$ cat config.mk
export PLATFORM = ihp-sg13g2
export DESIGN_NAME = ialm_arb
export DESIGN_NICKNAME = d
export VERILOG_FILES = /design/src/rtl/ialm_pkg.sv /design/src/rtl/ialm_core.sv /design/src/rtl/ialm_rr_arb.sv /design/src/rtl/ialm_arb.sv
export SDC_FILE = /design/constraint.sdc
export NUM_CORES = 1
export LEC_CHECK = 0
export BUFFER_PORTS_ARGS = -buffer_cell sg13g2_buf_2
export CAP_MARGIN = 10
export CELL_PAD_IN_SITES_DETAIL_PLACEMENT = 1
export CELL_PAD_IN_SITES_GLOBAL_PLACEMENT = 2
export CORE_MARGIN = 25
export CORE_UTILIZATION = 36
export DETAILED_ROUTE_END_ITERATION = 8
export HOLD_SLACK_MARGIN = 0.06
export PLACE_DENSITY = 0.8
export SYNTH_ARGS = -nofsm -noshare
export SYNTH_HDL_FRONTEND = slang
export SYNTH_SLANG_ARGS = --single-unit
export TNS_END_PERCENT = 1
$ cat constraint.sdc
create_clock -name clk -period 5 [get_ports clk]
set_input_delay 0.75 -clock clk [delete_from_list [all_inputs] [get_ports clk]]
set_output_delay 0.75 -clock clk [all_outputs]
set_load 0.05 [all_outputs]
$ cat src/rtl/ialm_pkg.sv
// Shared definitions for the ialm_arb shared approximate-multiplier arbiter.
package ialm_pkg;

  localparam int unsigned WDefault = 16;
  localparam int unsigned NReqMax  = 8;
  localparam int unsigned CntW     = 16;
  // Widest operand a stage record can carry; instances must keep W <= StageW.
  localparam int unsigned StageW   = 32;

  function automatic int unsigned id_width(input int unsigned n);
    return (n <= 2) ? 1 : $clog2(n);
  endfunction

  localparam int unsigned IdMaxW = id_width(NReqMax);

  typedef struct packed {
    logic              valid;
    logic [StageW-1:0] a;
    logic [StageW-1:0] b;
    logic [IdMaxW-1:0] id;
  } stage_t;

endpackage

$ cat src/rtl/ialm_core.sv
// Combinational W x W Mitchell logarithmic multiplier; zero in, zero out.
module ialm_core #(
  parameter int unsigned W = 16
) (
  input  logic [W-1:0]   a,
  input  logic [W-1:0]   b,
  output logic [2*W-1:0] result
);

  localparam int unsigned RW = 2 * W;
  localparam int unsigned KW = $clog2(W) + 1;

  logic [KW-1:0] ka, kb;
  logic [RW-1:0] xa, xb, sum, base;

  always_comb begin
    ka = '0;
    kb = '0;
    for (int i = 0; i < W; i++) begin
      if (a[i]) ka = KW'(i);
      if (b[i]) kb = KW'(i);
    end
    // Mantissas with the leading one stripped, aligned so sum/base share one scale.
    xa   = RW'(a) & ~(RW'(1) << ka);
    xb   = RW'(b) & ~(RW'(1) << kb);
    sum  = (xa << kb) + (xb << ka);
    base = RW'(1) << (ka + kb);
    if (a == '0 || b == '0) begin
      result = '0;
    end else if (sum < base) begin
      result = base + sum;
    end else begin
      result = sum << 1;
    end
  end

endmodule

$ cat src/rtl/ialm_rr_arb.sv
// Round-robin grant: search starts at ptr, ptr moves past the winner on each transfer.
module ialm_rr_arb
  import ialm_pkg::*;
#(
  parameter  int unsigned NREQ = 4,
  localparam int unsigned IdW  = id_width(NREQ)
) (
  input  logic            clk,
  input  logic            rst,
  input  logic [NREQ-1:0] req,
  input  logic            advance,
  output logic [NREQ-1:0] grant,
  output logic [IdW-1:0]  grant_id,
  output logic            grant_any
);

  localparam logic [IdW:0] NReqL = (IdW + 1)'(NREQ);

  logic [IdW-1:0] ptr_q;
  logic [IdW:0]   idx;

  always_comb begin
    grant     = '0;
    grant_id  = '0;
    grant_any = 1'b0;
    idx       = '0;
    for (int j = 0; j < NREQ; j++) begin
      idx = {1'b0, ptr_q} + (IdW + 1)'(j);
      if (idx >= NReqL) idx = idx - NReqL;
      if (!grant_any && req[idx[IdW-1:0]]) begin
        grant_any = 1'b1;
        grant_id  = idx[IdW-1:0];
      end
    end
    if (grant_any) grant[grant_id] = 1'b1;
  end

  always_ff @(posedge clk or posedge rst) begin
    if (rst) begin
      ptr_q <= '0;
    end else if (advance) begin
      ptr_q <= (grant_id == IdW'(NREQ - 1)) ? '0 : grant_id + 1'b1;
    end
  end

endmodule

$ cat src/rtl/ialm_arb.sv
// NREQ requesters share one approximate multiplier through a 2-stage pipeline.
// Define IALM_ARB_STATS_EN to build the per-requester saturating grant counters.
module ialm_arb
  import ialm_pkg::*;
#(
  parameter  int unsigned NREQ = 4,
  parameter  int unsigned W    = WDefault,
  localparam int unsigned IdW  = id_width(NREQ)
) (
  input  logic                 clk,
  input  logic                 rst,
  input  logic [NREQ-1:0]      req_valid,
  output logic [NREQ-1:0]      req_ready,
  input  logic [NREQ*W-1:0]    req_a,
  input  logic [NREQ*W-1:0]    req_b,
  output logic                 out_valid,
  input  logic                 out_ready,
  output logic [2*W-1:0]       out_result,
  output logic [IdW-1:0]       out_id,
  output logic                 busy,
  input  logic                 stat_clr,
  output logic [NREQ*CntW-1:0] stat_cnt
);

  stage_t         s1_q;
  logic           s2_valid_q;
  logic [2*W-1:0] s2_result_q;
  logic [IdW-1:0] s2_id_q;

  logic [NREQ-1:0] grant;
  logic [IdW-1:0]  grant_id;
  logic            grant_any;
  logic            s1_load, s2_load, xfer;
  logic [2*W-1:0]  core_result;

  assign s2_load = !s2_valid_q || out_ready;
  assign s1_load = !s1_q.valid || s2_load;
  // Gated by rst so nothing is offered while reset is held.
  assign xfer      = grant_any && s1_load && !rst;
  assign req_ready = xfer ? grant : '0;

  ialm_rr_arb #(
    .NREQ (NREQ)
  ) u_rr_arb (
    .clk       (clk),
    .rst       (rst),
    .req       (req_valid),
    .advance   (xfer),
    .grant     (grant),
    .grant_id  (grant_id),
    .grant_any (grant_any)
  );

  always_ff @(posedge clk or posedge rst) begin
    if (rst) begin
      s1_q <= '0;
    end else if (s1_load) begin
      s1_q.valid <= xfer;
      if (xfer) begin
        s1_q.a  <= StageW'(req_a[grant_id*W +: W]);
        s1_q.b  <= StageW'(req_b[grant_id*W +: W]);
        s1_q.id <= IdMaxW'(grant_id);
      end
    end
  end

  ialm_core #(
    .W (W)
  ) u_core (
    .a      (s1_q.a[W-1:0]),
    .b      (s1_q.b[W-1:0]),
    .result (core_result)
  );

  always_ff @(posedge clk or posedge rst) begin
    if (rst) begin
      s2_valid_q  <= 1'b0;
      s2_result_q <= '0;
      s2_id_q     <= '0;
    end else if (s2_load) begin
      s2_valid_q <= s1_q.valid;
      if (s1_q.valid) begin
        s2_result_q <= core_result;
        s2_id_q     <= s1_q.id[IdW-1:0];
      end
    end
  end

  assign out_valid  = s2_valid_q;
  assign out_result = s2_result_q;
  assign out_id     = s2_id_q;
  assign busy       = s1_q.valid || s2_valid_q;

  // The stage record is sized for the widest build; spare upper bits are don't-care.
  logic unused_stage;
  assign unused_stage = ^{s1_q.a, s1_q.b, s1_q.id};

`ifdef IALM_ARB_STATS_EN
  logic [CntW-1:0] cnt_q [NREQ];

  always_ff @(posedge clk or posedge rst) begin
    if (rst) begin
      for (int i = 0; i < NREQ; i++) cnt_q[i] <= '0;
    end else begin
      for (int i = 0; i < NREQ; i++) begin
        if (stat_clr) begin
          cnt_q[i] <= '0;
        end else if (req_valid[i] && req_ready[i] && cnt_q[i] != '1) begin
          cnt_q[i] <= cnt_q[i] + 1'b1;
        end
      end
    end
  end

  for (genvar g = 0; g < NREQ; g++) begin : g_stat
    assign stat_cnt[g*CntW +: CntW] = cnt_q[g];
  end
`else
  assign stat_cnt = '0;
  logic unused_stat;
  assign unused_stat = stat_clr;
`endif

endmodule

==> flow_summary.yaml <==
die:
  ios: 240
  die_h_um: 301
  rows: 65
  dieWidth_um: 301
  die_area_mm2: 0.0905
  floorplan.initialDensity: 0.369
  nWellTaps: 0
  coreArea_mm2: 0.0614
synthesis:
  ys_types: 37
  synthTopCellsByArea: "dfrbpq_1, mux4_1, mux2_1"
  yosysMostFrequentCell: "buf_1"
  syn_avg_cell_area_um2: 12.3
  yosysSeqAreaShare: 0.156
  netlist_area_mm2: 0.0227
  synth_top_area_frac: 0.156
  ys_warn_count: 1
  synth_top_area_cell: "dfrbpq_1"
  ys_ff_latch: 72
  syn_inst: 1849
  ys.flop_type: "dfrbpq_1"
  synth_commonest_cells: "buf_1, nand2_1, nor2_1"
setup_path:
  crit_fanout: 8
  timing.rr.start: "s1_q[9]$_DFFE_PP0P_"
  crit_required_ns: 5.20
  crit_type: "reg -> reg"
  cpPeakStageDelay_ns: 0.33
  cp_slowest_cell: "a221oi_1"
  timing.rr.end: "out_result[17]$_DFFE_PP0P_"
  ff2ff_path_depth: 29
  rrSetupSlack_ns: 0.30
  end_kind: "flip-flop"
  critPathLaunchType: "flip-flop"
  crit_arrival_ns: 4.89
sta:
  fin_crit_sh: 0.940
  tns_ns: 0
  rsz0062_at_grt: "no"
  slew_headroom: 0.790
  finalHoldViolCount: 0
  fmax_mhz: 213
  fin_ws_ns: 0.301
  finClkSkew_ns: 0.0111
  hold_ws_ns: 0.279
  tightest_slew_ns: 0.526
  fin_crit_ns: 4.70
  setup_viol: 0
  drv_fanout: 1
  drv_slew: 0
route:
  avgViaCountPerCell: 6.97
  ant_nets: 0
  dr_wl_metal3_um: 34700
  drt_first_pass_iters: 5
  drt_iter0_drc: 1328
  vias: 14647
  routed_wl_um: 77300
  wire_per_inst_um: 36.8
  dr_wl_metal4_um: 5710
  drc_errors: 0
  wl_metal2_um: 36800
global_routing:
  grt_overflow: 0
  grt_start_max_net_pins: 17
  grt_first_pass_wirelength_um: 113000
  grt_pass1_vias: 14666
  grt_usage: 0.110
  grt_antenna_before_repair: 0
clock_tree:
  clkTransAtPathRegs_ns: 0.03
  cts_buffers: 17
  cts_buffer_depth: 2
  cts_root_buf: "buf_8"
  cts_max_level: 4
  clk_latency_ns: 0.31
  hold_buffers: 0
  cts.sinks: 72
  cts_tree: "built"
hold_path:
  holdCritPathClass: "reg -> reg"
  holdCritStartpoint: "out_result[14]$_DFFE_PP0P_"
  hold_depth: 2
  holdPathEnd: "out_result[14]$_DFFE_PP0P_"
status:
  outcome: "complete, but fails checks"
  failed_checks: "max-fanout violations"
placed_design:
  place_hpwl_um: 66300
  post-place-ws_ns: 0.152
  gp_congestion: 0.594
  portBuffers: 174
finish:
  drive_gt1_frac: 0.127
  diodes: 0
  final_net_count: 2230
  syn_to_final_growth_pct: 10.1
  nFillCells: 4709
run:
  maxCapViolations: 0
worst max-delay path: cells and delay by family (launching register included):
| family | cells | cell delay (ns) |
|---|---|---|
| AO/OA/AOI/OAI | 11 | 1.80 |
| XOR/XNOR | 1 | 0.17 |
| buffers and inverters | 10 | 1.30 |
| multiplexers | 2 | 0.26 |
| flip-flops | 1 | 0.22 |
| AND/OR/NAND/NOR | 5 | 0.83 |
cell families after synthesis:
logic type,synth area share
AOI/OAI and AO/OA,0.221
xor gates and xnor gates,0.0449
buffers and inverters,0.151
DFF,0.156
muxes,0.132
other,0.000320
and+or+nand+nor,0.295
metrics by stage:
stage          utilization  instance area, um^2  cells
2_1_floorplan            -                23100   1912
3_3_place_gp         0.390                24000   2056
3_5_place_dp         0.390                24000   2056
4_1_cts              0.403                24800   2081
5_1_grt              0.406                24900   2100
6_report             0.406                24900   2100
per-layer routing:
| layer | GRT usage | share of wire | vias up |
|---|---|---|---|
| Metal2 | 0.266 | 0.48 | 6929 |
| Metal1 | - | - | 6987 |
| Metal5 | 0 | 0.0015 | - |
| Metal3 | 0.176 | 0.45 | 709 |
| Metal4 | 0.00680 | 0.074 | 22 |
cell usage in the layout, fill, tap and decap left out, types with 6 or more instances in the layout:
cell type / n
nor2b_1: 15
a21o_1: 67
buf_8: 7
and2_1: 48
a21oi_2: 9
buf_16: 16
inv_1: 55
or4_1: 16
nor4_1: 19
nand2b_1: 49
nor3_2: 8
mux4_1: 41
nand2_1: 163
tielo: 64
or2_1: 43
buf_1: 289
dfrbpq_1: 72
nor2_1: 146
nand3_1: 69
nand4_1: 31
and3_1: 24
a21oi_1: 103
or3_1: 17
xor2_1: 29
nor4_2: 6
xnor2_1: 41
and4_1: 9
a22oi_1: 60
nand3b_1: 9
o21ai_1: 130
nor3_1: 58
mux2_1: 79
a221oi_1: 88
buf_2: 210
how the worst max path moves through the flow:
stage / slack [ns] / endpoint / startpoint / cells past startpoint
floorplan: 1.30 / out_result[28]$_DFFE_PP0P_ / s1_q[50]$_DFFE_PP0P_ / 30
global placement: 0.29 / out_result[17]$_DFFE_PP0P_ / s1_q[5]$_DFFE_PP0P_ / 26
detailed placement: 0.15 / out_result[15]$_DFFE_PP0P_ / s1_q[5]$_DFFE_PP0P_ / 25
CTS: 0.13 / out_result[15]$_DFFE_PP0P_ / s1_q[5]$_DFFE_PP0P_ / 25
global route: 0.005 / out_result[15]$_DFFE_PP0P_ / s1_q[16]$_DFFE_PP0P_ / 27
finish: 0.30 / out_result[17]$_DFFE_PP0P_ / s1_q[9]$_DFFE_PP0P_ / 29
flip-flops by register name (all words and copies together), names as in the netlist:
name and count:
u_rr_arb.ptr_q 2, out_result 32, s1_q 35, out_valid 1, out_id 2
what timing repair did:
item | 4_1_cts | 5_1_grt
gates resized for setup | 0 | 7
setup endpoints to repair | 0 | 29
setup buffers | 0 | 19
area by class of cell:
cell class                      instances  area, um^2  share of cell area
Clock buffer                           17         749              0.0300
Clock inverter                          8        43.5             0.00175
Inverter                               47         256              0.0103
Multi-Input combinational cell       1384       15700               0.630
Sequential cell                        72        3530               0.141
Tie cell                               64         464              0.0186
Timing Repair Buffer                  508        4190               0.168
Power is not shown: default switching activity piles up to over one toggle a cycle in this logic, so the estimate is an artifact.
